$ cat config.mk
export PLATFORM = asap7
export DESIGN_NAME = stack_queue_buffer
export DESIGN_NICKNAME = d
export VERILOG_FILES = /design/src/rtl/sqb_pkg.sv /design/src/rtl/sqb_occupancy_counter.sv /design/src/rtl/stack_queue_buffer.sv
export SDC_FILE = /design/constraint.sdc
export NUM_CORES = 1
export LEC_CHECK = 0
export CAP_MARGIN = 30
export CORE_MARGIN = 3
export CORE_UTILIZATION = 68
export CORNER = TC
export DETAILED_ROUTE_END_ITERATION = 16
export DONT_BUFFER_PORTS = 1
export GPL_ROUTABILITY_DRIVEN = 0
export PLACE_DENSITY = 0.95
export SLEW_MARGIN = 0
export SYNTH_ARGS = -nofsm -noshare
export SYNTH_HDL_FRONTEND = slang
export SYNTH_SLANG_ARGS = --single-unit
$ cat constraint.sdc
# times in ps, capacitances in fF
create_clock -name clk -period 650 [get_ports clk]
set_input_delay 97.5 -clock clk [delete_from_list [all_inputs] [get_ports clk]]
set_output_delay 97.5 -clock clk [all_outputs]
set_load 1 [all_outputs]
$ cat src/rtl/sqb_pkg.sv
// sqb_pkg: shared types and helpers for stack_queue_buffer.
//   sqb_mode_e : run-time buffer behaviour (LIFO stack or FIFO queue).
//   next_ptr   : circular pointer increment for any depth, including depths
//                that are not powers of two.
package sqb_pkg;

  typedef enum logic {
    MODE_LIFO = 1'b0,
    MODE_FIFO = 1'b1
  } sqb_mode_e;

  // Advance a ring pointer, wrapping from depth-1 back to 0.
  function automatic logic [31:0] next_ptr(input logic [31:0] ptr, input logic [31:0] depth);
    return (ptr == depth - 32'd1) ? 32'd0 : ptr + 32'd1;
  endfunction

endpackage

$ cat src/rtl/sqb_occupancy_counter.sv
// sqb_occupancy_counter: registered occupancy count plus its status flags.
// The flags are computed from the next count and registered together with
// it, so none of them lags the count.
// Ports:
//   clk, reset        clock, asynchronous active-low reset
//   inc, dec          accepted push / accepted pop strobes
//   count             occupancy, 0..DEPTH
//   full, empty       count == DEPTH / count == 0
//   almost_full       count >= AF_LEVEL
module sqb_occupancy_counter #(
  parameter int DEPTH    = 8,
  parameter int AF_LEVEL = DEPTH - 1
) (
  input  logic                           clk,
  input  logic                           reset,
  input  logic                           inc,
  input  logic                           dec,
  output logic [$clog2(DEPTH+1)-1:0]     count,
  output logic                           full,
  output logic                           empty,
  output logic                           almost_full
);

  localparam int CNT_W = $clog2(DEPTH + 1);
  localparam logic [CNT_W-1:0] DEPTH_CNT = CNT_W'(DEPTH);
  localparam logic [CNT_W-1:0] AF_CNT    = CNT_W'(AF_LEVEL);
  localparam logic             AF_RST    = (AF_LEVEL == 0);

  logic [CNT_W-1:0] count_q, count_d;
  logic             full_q, empty_q, af_q;

  always_comb begin
    count_d = count_q;
    case ({inc, dec})
      2'b10:   count_d = count_q + CNT_W'(1);
      2'b01:   count_d = count_q - CNT_W'(1);
      default: count_d = count_q;
    endcase
  end

  always_ff @(posedge clk or negedge reset) begin
    if (!reset) begin
      count_q <= '0;
      full_q  <= 1'b0;
      empty_q <= 1'b1;
      af_q    <= AF_RST;
    end else begin
      count_q <= count_d;
      full_q  <= (count_d == DEPTH_CNT);
      empty_q <= (count_d == '0);
      af_q    <= (count_d >= AF_CNT);
    end
  end

  assign count       = count_q;
  assign full        = full_q;
  assign empty       = empty_q;
  assign almost_full = af_q;

endmodule

$ cat src/rtl/stack_queue_buffer.sv
// stack_queue_buffer: single-clock storage buffer usable as a LIFO stack or
// a FIFO queue, selected at run time while the buffer is idle and empty.
// Optional feature macro: SQB_ERR_FLAGS_EN enables sticky overflow/underflow
// flags; without it both flags are tied low and err_clr is ignored.
// Ports:
//   clk, reset      clock, asynchronous active-low reset
//   mode            0 = LIFO, 1 = FIFO; sampled only while empty and idle
//   push, push_data level-sensitive write request and its data
//   pop             level-sensitive read request
//   pop_data        registered read data, holds between pops
//   pop_valid       one-cycle pulse after each accepted pop
//   count           occupancy 0..DEPTH
//   full, empty, almost_full   status flags derived from count
//   overflow, underflow        sticky error flags
//   err_clr         synchronous clear of the error flags
//
// Handshake: push/pop are requests held by the producer/consumer. A pop is
// accepted when the buffer is not empty; a push is accepted when the buffer
// is not full, or when it is full but a pop is accepted in the same cycle.
// Exactly one entry moves per accepted request per cycle; a rejected request
// changes nothing and must simply be held until accepted.
module stack_queue_buffer
  import sqb_pkg::*;
#(
  parameter int DATA_W   = 8,
  parameter int DEPTH    = 8,
  parameter int AF_LEVEL = DEPTH - 1
) (
  input  logic                         clk,
  input  logic                         reset,
  input  logic                         mode,
  input  logic                         push,
  input  logic [DATA_W-1:0]            push_data,
  input  logic                         pop,
  output logic [DATA_W-1:0]            pop_data,
  output logic                         pop_valid,
  output logic [$clog2(DEPTH+1)-1:0]   count,
  output logic                         full,
  output logic                         empty,
  output logic                         almost_full,
  output logic                         overflow,
  output logic                         underflow,
  input  logic                         err_clr
);

  localparam int CNT_W = $clog2(DEPTH + 1);
  localparam int PTR_W = $clog2(DEPTH);

  logic              push_acc, pop_acc, idle;
  sqb_mode_e         mode_q, mode_d;
  logic [CNT_W-1:0]  sp_q, sp_d, sp_m1;
  logic [PTR_W-1:0]  wr_ptr_q, wr_ptr_d, rd_ptr_q, rd_ptr_d;
  logic [PTR_W-1:0]  lifo_top, lifo_wr, rd_idx, wr_idx;
  logic [DATA_W-1:0] mem [DEPTH];
  logic [DATA_W-1:0] pop_data_q;
  logic              pop_valid_q;

  assign pop_acc  = pop & ~empty;
  assign push_acc = push & (~full | pop_acc);
  // Mode is only re-sampled when nothing is stored and nothing is arriving,
  // so a mode change can never reinterpret existing contents.
  assign idle     = empty & ~push;

  sqb_occupancy_counter #(
    .DEPTH    (DEPTH),
    .AF_LEVEL (AF_LEVEL)
  ) u_occupancy (
    .clk         (clk),
    .reset       (reset),
    .inc         (push_acc),
    .dec         (pop_acc),
    .count       (count),
    .full        (full),
    .empty       (empty),
    .almost_full (almost_full)
  );

  // LIFO addressing: the top entry lives at sp-1. A combined push+pop
  // replaces the top in place, so the write goes to sp-1 instead of sp.
  assign sp_m1    = sp_q - CNT_W'(1);
  assign lifo_top = PTR_W'(sp_m1);
  assign lifo_wr  = (push_acc & pop_acc) ? lifo_top : PTR_W'(sp_q);
  assign rd_idx   = (mode_q == MODE_FIFO) ? rd_ptr_q : lifo_top;
  assign wr_idx   = (mode_q == MODE_FIFO) ? wr_ptr_q : lifo_wr;

  always_comb begin
    mode_d   = mode_q;
    sp_d     = sp_q;
    wr_ptr_d = wr_ptr_q;
    rd_ptr_d = rd_ptr_q;
    if (idle) begin
      mode_d   = sqb_mode_e'(mode);
      sp_d     = '0;
      wr_ptr_d = '0;
      rd_ptr_d = '0;
    end else if (mode_q == MODE_LIFO) begin
      if (push_acc & ~pop_acc)      sp_d = sp_q + CNT_W'(1);
      else if (pop_acc & ~push_acc) sp_d = sp_m1;
    end else begin
      if (push_acc) wr_ptr_d = PTR_W'(next_ptr(32'(wr_ptr_q), DEPTH));
      if (pop_acc)  rd_ptr_d = PTR_W'(next_ptr(32'(rd_ptr_q), DEPTH));
    end
  end

  always_ff @(posedge clk or negedge reset) begin
    if (!reset) begin
      mode_q      <= MODE_LIFO;
      sp_q        <= '0;
      wr_ptr_q    <= '0;
      rd_ptr_q    <= '0;
      pop_data_q  <= '0;
      pop_valid_q <= 1'b0;
    end else begin
      mode_q      <= mode_d;
      sp_q        <= sp_d;
      wr_ptr_q    <= wr_ptr_d;
      rd_ptr_q    <= rd_ptr_d;
      pop_valid_q <= pop_acc;
      if (pop_acc) pop_data_q <= mem[rd_idx];
    end
  end

  // Storage is deliberately not reset; contents are only meaningful below count.
  always_ff @(posedge clk) begin
    if (push_acc) mem[wr_idx] <= push_data;
  end

  assign pop_data  = pop_data_q;
  assign pop_valid = pop_valid_q;

`ifdef SQB_ERR_FLAGS_EN
  logic overflow_q, underflow_q;

  // err_clr wins over a new error in the same cycle.
  always_ff @(posedge clk or negedge reset) begin
    if (!reset) begin
      overflow_q  <= 1'b0;
      underflow_q <= 1'b0;
    end else if (err_clr) begin
      overflow_q  <= 1'b0;
      underflow_q <= 1'b0;
    end else begin
      if (push & ~push_acc) overflow_q  <= 1'b1;
      if (pop & ~pop_acc)   underflow_q <= 1'b1;
    end
  end

  assign overflow  = overflow_q;
  assign underflow = underflow_q;
`else
  logic unused_err_clr;
  assign unused_err_clr = err_clr;
  assign overflow       = 1'b0;
  assign underflow      = 1'b0;
`endif

endmodule

==> results of run 1 <==
==> synthesized netlist by cell type, types with 2 or more instances <==
| master | number |
|---|---|
| AND2x2 | 12 |
| AND3x1 | 15 |
| AND4x1 | 65 |
| AO21x1 | 49 |
| AO21x2 | 45 |
| AOI211x1 | 4 |
| AOI21x1 | 21 |
| BUFx2 | 16 |
| BUFx3 | 11 |
| BUFx4f | 3 |
| BUFx6f | 11 |
| DFFASRHQNx1 | 26 |
| DFFHQNx1 | 64 |
| INVx1 | 79 |
| INVx3 | 2 |
| NAND2x1 | 15 |
| NAND2x2 | 2 |
| NAND3x1 | 8 |
| NOR2x1 | 6 |
| OA211x2 | 31 |
| OA21x2 | 8 |
| OAI21x1 | 5 |
| OR2x2 | 5 |
| OR3x1 | 8 |
| OR4x1 | 9 |
| XNOR2x1 | 2 |
| XNOR2x2 | 8 |
==> layout by cell type (no fill, tap or decap), drive strengths merged, types with 5 or more instances in the layout <==
master     netlist  final
NAND3            8      8
AND3            16     16
TIEHI            1     26
OR3              8      8
DFFASRHQN       26     26
AOI21           21     21
XNOR2           10     10
AND4            66     66
OA211           31     31
OAI21            5      5
AND2            12     12
NAND2           17     17
OR4              9      9
BUF             42     24
NOR2             6      6
DFFHQN          64     64
OA21             8      8
AO21            94     94
OR2              5      5
INV             81     84
==> area by class of cell <==
class	count	area [um2]	share of cell area (%)
multi-input combinational	327	34.66	47.39
sequential	90	28.52	39.00
inverter	81	3.601	4.924
tap	74	2.158	2.951
clock buffer	13	1.677	2.293
tie	28	1.225	1.675
timing repair buffer	11	1.006	1.376
clock inverter	3	0.2916	0.3987
==> registers in the layout, indices dropped and copies added, names as in the netlist <==
| signal | count |
|---|---|
| rd_ptr_q | 3 |
| pop_valid | 1 |
| wr_ptr_q | 3 |
| mem | 64 |
| sp_q | 3 |
| u_occupancy.empty | 1 |
| mode_q | 1 |
| u_occupancy.almost_full | 1 |
| u_occupancy.full | 1 |
| u_occupancy.count | 4 |
| pop_data | 8 |
==> worst max-delay path: stages (launching register included) <==
cell and delay, ps:
DFFASRHQNx1 119, INVx1 45, AND2x2 35, AO21x1 91, NAND3x1 96, AO21x2 39
==> timing repair <==
action | 4_1_cts | 5_1_grt
hold endpoints to repair | 26 | 0
setup buffers | 0 | 0
resized for setup | 0 | 0
hold buffers | 1 | 0
==> path summary, 6_finish.rpt <==
| kind | cells after the start | startpoint | slack [ps] | to |
|---|---|---|---|---|
| min | 2 | push_data[3] | 35 | mem[6][3] |
| max in group asynchronous | 1 | reset | 555 | u_occupancy.empty |
| min in group asynchronous | 1 | reset | 37 | wr_ptr_q[0] |
| min reg2reg | 1 | mem[0][0] | 51 | mem[0][0] |
| max reg2reg | 5 | mode_q | 199 | mem[0][7] |
| max | 5 | mode_q | 199 | mem[0][7] |
==> power by group through the flow <==
stage               Clock [W]  Sequential [W]  Combinational, W
floorplan                   0        0.000342          0.000583
global placement            0        0.000355          0.000577
detailed placement          0        0.000357          0.000592
CTS                  0.000107        0.000348          0.000596
global route         0.000112        0.000353          0.000624
finish               0.000108        0.000348          0.000603
==> per-stage QoR <==
stage	total power [W]	instances	worst slack (ps)	util (%)	area (um2)
2_1_floorplan	0.0009250	568	326.7	-	72.35
3_3_place_gp	0.0009312	609	220.5	69.58	70.95
3_5_place_dp	0.0009482	610	212.9	69.73	71.09
4_1_cts	0.001051	627	207.8	71.73	73.13
5_1_grt	0.001089	627	193.1	71.73	73.13
6_report	0.001059	627	199.0	71.73	73.13
==> metal layers <==
layer / vias up / share of wire (%) / GRT usage [%]
M5: 0 / 2.6 / 1.491
M2: 2759 / 34 / 14.60
M7: - / 0 / 0
M6: 0 / 0 / 0
M1: 1872 / - / -
M3: 437 / 49 / 12.15
M4: 45 / 14 / 2.254
==> cells by family (layout without fill, tap and decap cells) <==
| logic type | count (synthesis) | count (layout) | share of synthesized area [%] |
|---|---|---|---|
| buf+inv | 123 | 108 | 11.16 |
| other cells | 2 | 28 | 0.1229 |
| fa+ha+maj | 1 | 1 | 0.2867 |
| simple gates | 149 | 149 | 21.19 |
| flops | 90 | 90 | 40.05 |
| compound gates | 165 | 165 | 24.43 |
| xor+xnor | 12 | 12 | 2.764 |
==> out/results.txt, run 1 <==
The number of antenna repair diodes was 0. Summed over all nets, wire length on M4 after detailed routing comes to 203 um. Data on the critical path is required at its endpoint by 707 ps.

Wires add up to 1.418 mm. Counting flops with an async set or reset pin after synthesis yields a share of 28.89%. The net count of the finished layout is 563.

Dividing the detail-routed wire length by the instance count gives 2.262 um. In this run the power spent charging and discharging nets is 0.0004373 W. The tool flagged a number of max-cap violations equal to 0. The area growth from synthesis to layout was 2.702%.

The die is 16.23 um tall. Internal power: 0.0006216 W. Dividing the final minimum period by the clock period gives 69.39%. The clock drives 90 sinks. The path class of the tightest hold or removal check is in -> reg. For this run, the leading register cell type out of synthesis is DFFHQNx1. For the final count of pins violating max slew, the log shows 0.

The tools report the initial core utilization as 69.84%. The final hold violation count came out at 0. The gate count after technology mapping is 542, and the number of top-level pins is 32. STA classifies the critical path startpoint as a flip-flop. In the post-synthesis netlist, the biggest area contributors are DFFHQNx1, DFFASRHQNx1, AND4x1. The largest buffer count on any clock path is 2. Of all cell types, the one taking the most synthesized area is DFFHQNx1.

The run gives 1 as the number of synthesis warnings. After the first detailed-routing iteration, the DRC count stood at 110. STA classifies the critical path endpoint as a flip-flop. The filler cells instantiated in the layout total 466.

The run gives 4,388 as the number of global-route vias before repair. The run gives 0 as the final-report setup violation count. The synthesized netlist contains 39 unique library cells. STA puts the critical path data arrival time at 508 ps.

Of the post-synthesis cell area, the dominant cell type holds 26.21%. The first detailed-routing pass took 4 iterations. The clock-pin slew of the registers on the worst-case setup and hold paths was 48 ps; the global-route wire length before repair was 2.206 mm. Per report_power, the combinational group accounts for 56.9% of the total. The run gives 102.0 um2 as the standard cell core area. The flow ran to the end, and the final reports show no timing, DRC or antenna violations.

The source-to-sink clock delay at the later pin of the worst-skew pair was 71 ps. The power density relative to cell area was 14,480 nW/um2; the worst setup skew after layout was 8.040 ps. For the full die area, the log shows 263.5 um2. The clock network burns 10.2% of the power. The tools report the detailed placer's ending HPWL as 968.8 um. Setup repair after global routing left no endpoint under its margin. The tightest hold path in the finished design has a slack of 35.21 ps. The die is 16.23 um wide.

The total via count in the routed design was 5,113. In the global route stage, overall resource usage came out at 6.288%. The clock period could shrink to 451.0 ps. For the final routed database, the setup TNS stands at 0 ps.

Across the VDD grid, the largest voltage drop is 0.006311 V. After detailed routing, the number of vias per cell comes to 8.155. Number of input and output port buffers inserted: 0.

The wire length the detailed router placed on M2 was 485 um; the synthesized area divided by synthesized cell count was 0.1314 um2. In this run the number of H-tree levels came out at 3. Cell at the root of the clock tree: BUFx2. After detailed routing, the M3 layer carries 692 um of wire.

The sequential-to-total area share from yosys stat is 40.05%. The top achievable clock speed is 2217 MHz, and the transition time at the pin with the least slew margin is 233.2 ps. The leakage power figure is 54.18 nW, and the maximum fanout along the worst path is 27. Sequential cells burn 32.9% of the power. Of the cells placed in the final design, the portion with a size suffix greater than 1 is 26.22%. Synthesis inferred 90 register bits. The run gives 71.21 um2 as the area of the mapped netlist. Summed over all layers, the global routing overflow is 0. For this run, design rule violations remaining after detail routing come to 0. Total clock buffers created by CTS: 9. The worst-case headroom to the max-slew limit came out at 27.12%. Count of antenna-violating nets left after detailed routing: 0.

The critical path is of the reg -> reg type. The floorplan has 37 rows. Entering global routing, the biggest net connects 37 pins. TritonCTS built the clock tree. In this run switching power makes up 41.30% of total power.
Note: power is estimated with default switching activity, not from simulation.
==> inputs of run 2 (changes only) <==
--- a/config.mk
+++ b/config.mk
@@ -7,12 +7,12 @@
 export LEC_CHECK = 0
 export CAP_MARGIN = 30
 export CORE_MARGIN = 3
-export CORE_UTILIZATION = 68
+export CORE_UTILIZATION = 63
 export CORNER = TC
 export DETAILED_ROUTE_END_ITERATION = 16
 export DONT_BUFFER_PORTS = 1
 export GPL_ROUTABILITY_DRIVEN = 0
-export PLACE_DENSITY = 0.95
+export PLACE_DENSITY = 0.91
 export SLEW_MARGIN = 0
 export SYNTH_ARGS = -nofsm -noshare
 export SYNTH_HDL_FRONTEND = slang
==> constraint.sdc (replaced) <==
# times in ps, capacitances in fF
create_clock -name clk -period 437 [get_ports clk]
set_input_delay 65.55 -clock clk [delete_from_list [all_inputs] [get_ports clk]]
set_output_delay 65.55 -clock clk [all_outputs]
set_load 1 [all_outputs]
==> run 2 against run 1 <==
Effect of this change:
- power is 48% higher
- critical path type unchanged
- hold slack lost 33 ps
- register-to-register slack got worse by 140 ps
- clock power is 28% higher
- global-route usage fell by 0.19 points
- first-iteration DRC count rose by 9.1%
- setup slack lost 140 ps
- sequential share of layout area decreased by 0.66 points
==> out/results.txt, run 2 (synthesis gave the netlist of run 1 again) <==
The clock-pin slew of the registers on the worst-case setup and hold paths is 51 ps, and the minimum period implied by the final worst setup slack is 379.4 ps. The cell type of the slowest stage on the worst timing path is DFFASRHQNx1. The critical path goes through BUFx6f -> OR2x2 -> NAND2x1 -> BUFx3 -> AOI211x1 -> OR4x1 -> OA211x2.

The maximum single-stage delay on the critical path came out at 87 ps. The run gives 108.6 um2 as the standard cell core area. The largest buffer count on any clock path came out at 2.

The first-iteration detailed-routing DRC count was 120. Type of the worst setup path: reg -> reg. Setup repair after global routing left no endpoint under its margin. In the layout the commonest cells are INVx1, AND4x1, DFFHQNx1.

For the worst setup path, the data arrival time is 448 ps. The cell family with the largest share of critical-path delay was simple AND/OR/NAND/NOR gates. Entering global routing, the biggest net connects 37 pins.

The most common library cell in the layout ignoring fill and taps is INVx1. For the cell row count, the log shows 38. The leakage power figure is 54.99 nW, and the vertical die dimension is 16.63 um.

Buffers placed on the I/O ports in this run total 0. The worst path meets setup with 57.56 ps of slack. The H-tree was split into 3 levels.

For this design the ratio of total power to cell area is 21,020 nW/um2. The final hold violation count was 0. The initial core utilization was 65.57%; the transition time at the pin with the least slew margin was 165.8 ps. The run gives 2.240 mm as the global-route wire length before repair. Share of cells above drive strength 1: 28.04%. The source-to-sink clock delay at the later pin of the worst-skew pair is 73 ps, and the routed wire length is 1.468 mm. The register with the most flip-flops in the layout has 64 of them. The run gives 0 ps as the setup total negative slack. Summed over all layers, the global routing overflow is 0. The run gives 9.031 ps as the worst setup skew after layout. The critical path launch point type is a flip-flop.

The detail route stage leaves a number of antenna-violating nets equal to 0. The final count of pins violating max slew was 0. Register bank with the most flops: mem. The full die area is 276.6 um2. Based on the critical path, the design can be clocked at up to 2635 MHz.

The number of antenna repair diodes was 0. Using the TritonRoute via totals, the vias-per-cell ratio works out to 8.048. The worst setup slack before clock tree synthesis was 68.76 ps; the number of maximum-capacitance constraint violations was 0. In the final design database the tool counted 577 nets. The critical path buffer and inverter count was 2. TritonCTS built the clock tree.

For this design the top-level I/O count stands at 32. VDD sags by at most 0.01058 V. TritonCTS created 9 clock buffers. The flow ran to the end, and the final reports show no timing, DRC or antenna violations. Area growth from synthesis to layout: 4.484%. Maximum fanout along the worst path: 32. After detailed routing, the average wire length per cell comes to 2.283 um. For the worst setup path, the data required time is 505 ps.

After detailed routing, the number of remaining DRC violations is 0. Summing over every cut layer, the via total after detailed routing is 5,175. In this run the tightest slew margin relative to its limit is 48.19%. The final critical-path share of the clock period came out at 86.83%.

Clock tree synthesis selected as its root buffer the cell BUFx2. The worst hold-check path type is in -> async. The worst setup path is captured at a flip-flop. From left edge to right edge, the die measures 16.63 um. Global routing consumed, over all layers together, 6.102% of the routing resources. The number of global-route vias before repair is 4,393, and the detailed placer's ending HPWL is 1.005 mm. Setup violations remaining at the end of the flow were counted as 0. The clock drives 90 sinks.

The first detailed-routing pass took 6 iterations.
-- run 2: cell types whose count changed in the layout (fill, tap and decap cells not counted), sizes merged --
cell	delta
BUF	+12
CKINVDC	+2
-- run 2: worst register-to-register path: stages, from the launching register on --
cell and delay, ps:
DFFASRHQNx1 87, BUFx6f 38, OR2x2 54, NAND2x1 26, BUFx3 52, AOI211x1 39
OR4x1 43, OA211x2 39
-- run 2: layout make-up --
cell class	instances	area [um2]
multi-input combinational	327	34.66
fill	515	34.19
sequential	90	28.52
inverter	81	3.601
timing repair buffer	25	2.231
tap	76	2.216
tie	28	1.225
clock buffer	11	1.064
clock inverter	5	0.8894
-- run 2: timing repair --
| action | in CTS | in global routing |
|---|---|---|
| setup buffers | 0 | 0 |
| gates resized for setup | 0 | 0 |
| hold buffers | 1 | 8 |
| hold endpoints to repair | 26 | 49 |
-- run 2: per-stage QoR --
| step | utilization, % | hold WS [ps] | cells | power (W) | instance area (um2) |
|---|---|---|---|---|---|
| 2_1_floorplan | - | 38.88 | 568 | 0.001376 | 72.35 |
| 3_3_place_gp | 66.11 | 44.41 | 618 | 0.001403 | 71.79 |
| 3_5_place_dp | 66.11 | 44.12 | 618 | 0.001420 | 71.79 |
| 4_1_cts | 67.98 | 0.5698 | 635 | 0.001552 | 73.82 |
| 5_1_grt | 68.52 | 0.2300 | 643 | 0.001615 | 74.40 |
| 6_report | 68.52 | 2.063 | 643 | 0.001564 | 74.40 |
-- run 2: path summary, 6_finish.rpt --
kind,from,to,slack (ps),cells past startpoint
max,mode_q,pop_data[0],58,7
min,reset,pop_valid,2,1
max reg2reg,mode_q,pop_data[0],58,7
min reg2reg,mem[2][3],mem[2][3],50,1
max in group asynchronous,reset,u_occupancy.empty,373,1
min in group clk,push_data[4],mem[0][4],7,2
-- run 2: where the power goes --
group          switching (W)  total [W]  leakage, nW  internal [W]
registers          0.0000670   0.000511         19.2      0.000444
logic               0.000496   0.000916         33.9      0.000419
clock network      0.0000904   0.000138         1.86     0.0000475
-- run 2: routing by layer --
layer / global-route usage, % / wire length (um)
M2: 13.71 / 493
M3: 11.93 / 707
M4: 2.261 / 227
M5: 1.700 / 40
M6: 0 / 0
M7: 0 / 0
==> inputs of run 3 (changes only) <==
--- a/config.mk
+++ b/config.mk
@@ -6,6 +6,7 @@
 export NUM_CORES = 1
 export LEC_CHECK = 0
 export CAP_MARGIN = 30
+export CORE_ASPECT_RATIO = 0.8
 export CORE_MARGIN = 3
 export CORE_UTILIZATION = 63
 export CORNER = TC
==> constraint.sdc (replaced) <==
# times in ps, capacitances in fF
create_clock -name clk -period 437 [get_ports clk]
set_input_delay 65.55 -clock clk [delete_from_list [all_inputs] [get_ports clk]]
set_output_delay 65.55 -clock clk [all_outputs]
set_load 5 [all_outputs]
==> run 3 against run 2 <==
Effect of this change:
- setup slack improved by 6.8 ps
- wire length fell by 1.6%
- combinational power rose by 2.9%
- clock power is 10% higher
- first-iteration DRC count up 10%
- maximum frequency is 1.8% higher
- sequential share of layout area up 0.56 points
- sequential power rose by 0.8%
- core utilization decreased by 0.96 points
- via count fell by 2.7%
- power increased by 2.9%
- largest power group unchanged
==> out/results.txt, run 3 (synthesis gave the netlist of run 1 again) <==
The run finished with clean final reports. The number of global-route vias before repair was 4,522; the sink count of the clock tree was 90. Prior to clock tree synthesis, the placed netlist has a worst setup slack of 67.10 ps. The floorplan step defined a die boundary enclosing 277.4 um2.

For this configuration, the core starts out at a cell density of 65.59%. The number of gates resized after CTS was 0. The register-to-register setup slack was 64 ps. The register with the most flip-flops in the final layout is mem.

Port buffering added 0 buffers. The repair_antennas step left the layout with diodes totalling 0. The net count of the finished layout is 569. The tools report the startpoint of the worst register-to-register path as u_occupancy.empty. The worst setup path is captured at a flip-flop. Data arrives at the worst endpoint at 426 ps. The worst path uses 85.27% of the clock period.

The setup total negative slack was 0 ps; the source-to-sink clock delay at the later pin of the worst-skew pair was 67 ps. The final hold violation count was 0; the share of cells above drive strength 1 was 27.01%. The first global-routing pass estimated 2.308 mm of wire. After detailed routing, the number of remaining DRC violations is 0. The region available for standard cell placement spans 108.6 um2.

The run gives 0.006908 V as the peak supply drop. The critical path launch point type is a flip-flop. In this run the number of H-tree levels came out at 3. Setup repair after global routing left no endpoint under its margin.

The buffers inserted during post-CTS setup optimization is 0, and the non-filler instance count after layout is 627. Dividing the detail-routed wire length by the instance count gives 2.303 um. The analysis attributes to cell leakage a power of 54.66 nW.

The endpoint of the worst register-to-register path was mem[1][5]. The total via count in the routed design came out at 5,034. In this run the tightest slew margin relative to its limit is 54.67%. The die is 17.89 um wide. The first detailed-routing pass took 5 iterations. Clock-pin slew of the registers on the worst-case setup and hold paths: 27 ps. Vertical die dimension: 15.51 um. Once detail routing completed, the nets flagged for antenna violations numbered 0. Most common library cell in the layout ignoring fill and taps: INVx1.

The detail-routed via count per cell works out to 8.029. For the final database, setup skew stands at 5.370 ps. In this run the count of I/O pins placed on the die edge is 32.

Static timing analysis puts the maximum clock frequency at 2684 MHz. Buffers inserted during clock tree synthesis total 9. Required time of the critical path: 490 ps. The root buffer cell chosen for the clock tree is BUFx4. For the final hold slack, the log shows 9.412 ps.

TritonCTS built the clock tree. The routed wire length was 1.444 mm. Cells fill 67.55% of the core in the end.

The run gives 0 as the final count of pins violating max slew. The type of the worst setup path is reg -> reg. The tools report the sum of overflow across all layers after global routing as 0. The area growth from synthesis to layout was 2.989%; the largest buffer count on any clock path was 2. The first routing iteration left 132 violations.

The final-report setup violation count is 0. The transition time at the pin with the least slew margin is 145.1 ps, and the maximum fanout along the worst path is 16. The worst path in the final design needs a cycle of 372.6 ps, including I/O delays and setup. The number of maximum-capacitance constraint violations came out at 0. The min-delay analysis places its worst path in the category in -> async. Including well taps, the total number of placed cells is 610. Entering global routing, the biggest net connects 37 pins.

The cell row count is 34, and the detailed placer's ending HPWL is 1.024 mm. For this run, the total global-route usage over all layers was measured as 6.252%. Measured in cells, the most critical reg-to-reg path has a length of 6. After layout, the worst setup slack is 64.39 ps. In the layout the commonest cells are INVx1, AND4x1, DFFHQNx1.

For this design the ratio of total power to cell area is 21,950 nW/um2. The register with the most flip-flops in the layout has 64 of them.
-- run 3: cell count changes in the layout (fill, tap and decap cells not counted), sizes merged --
cell     before  now
BUF          36   29
CKINVDC       2    0
INV          84   85
-- run 3: how the worst max path moves through the flow --
stage	from	to	slack, ps
floorplan	u_occupancy.empty	u_occupancy.almost_full	128
global placement	u_occupancy.empty	mem[5][5]	70
detailed placement	u_occupancy.empty	mem[5][6]	67
CTS	u_occupancy.empty	u_occupancy.almost_full	67
global route	u_occupancy.empty	mem[5][6]	52
finish	u_occupancy.empty	mem[1][5]	64
-- run 3: area by class of cell --
class                           count  area, um2
Fill cell                         522      35.23
Multi-Input combinational cell    327      34.66
Sequential cell                    90      28.52
Inverter                           81      3.601
Tap cell                           68      1.983
Timing Repair Buffer               17      1.531
Clock buffer                       12      1.443
Tie cell                           28      1.225
Clock inverter                      4     0.3791
-- run 3: timing repair --
action / CTS / global route
endpoints found under the hold margin: 26 / 0
hold buffers: 1 / 0
endpoints found under the setup margin: 0 / 0
-- run 3: routing by layer --
| layer | routed length [um] | global-route usage (%) | vias to the layer above |
|---|---|---|---|
| M7 | 0 | 0 | - |
| M6 | 0 | 0 | 0 |
| M5 | 39 | 1.705 | 2 |
| M4 | 219 | 2.618 | 45 |
| M3 | 684 | 11.89 | 418 |
| M2 | 500 | 14.22 | 2684 |
| M1 | - | - | 1885 |
-- run 3: power by group --
part | internal, W | switching [W]
registers | 0.000445 | 0.0000698
logic | 0.000414 | 0.000529
clock network | 0.0000655 | 0.0000867
-- run 3: per-stage QoR --
| stage | power, W | area, um2 |
|---|---|---|
| floorplan | 0.001409 | 72.35 |
| global placement | 0.001436 | 71.44 |
| detailed placement | 0.001456 | 71.44 |
| CTS | 0.001600 | 73.34 |
| global route | 0.001661 | 73.34 |
| finish | 0.001610 | 73.34 |
-- run 3: worst max-delay path, cell delays in order (launching register included) --
cell and delay, ps:
DFFASRHQNx1 93, NAND2x2 48, AND4x1 38, OR3x1 72, BUFx3 51, AND4x1 34
AO21x2 17
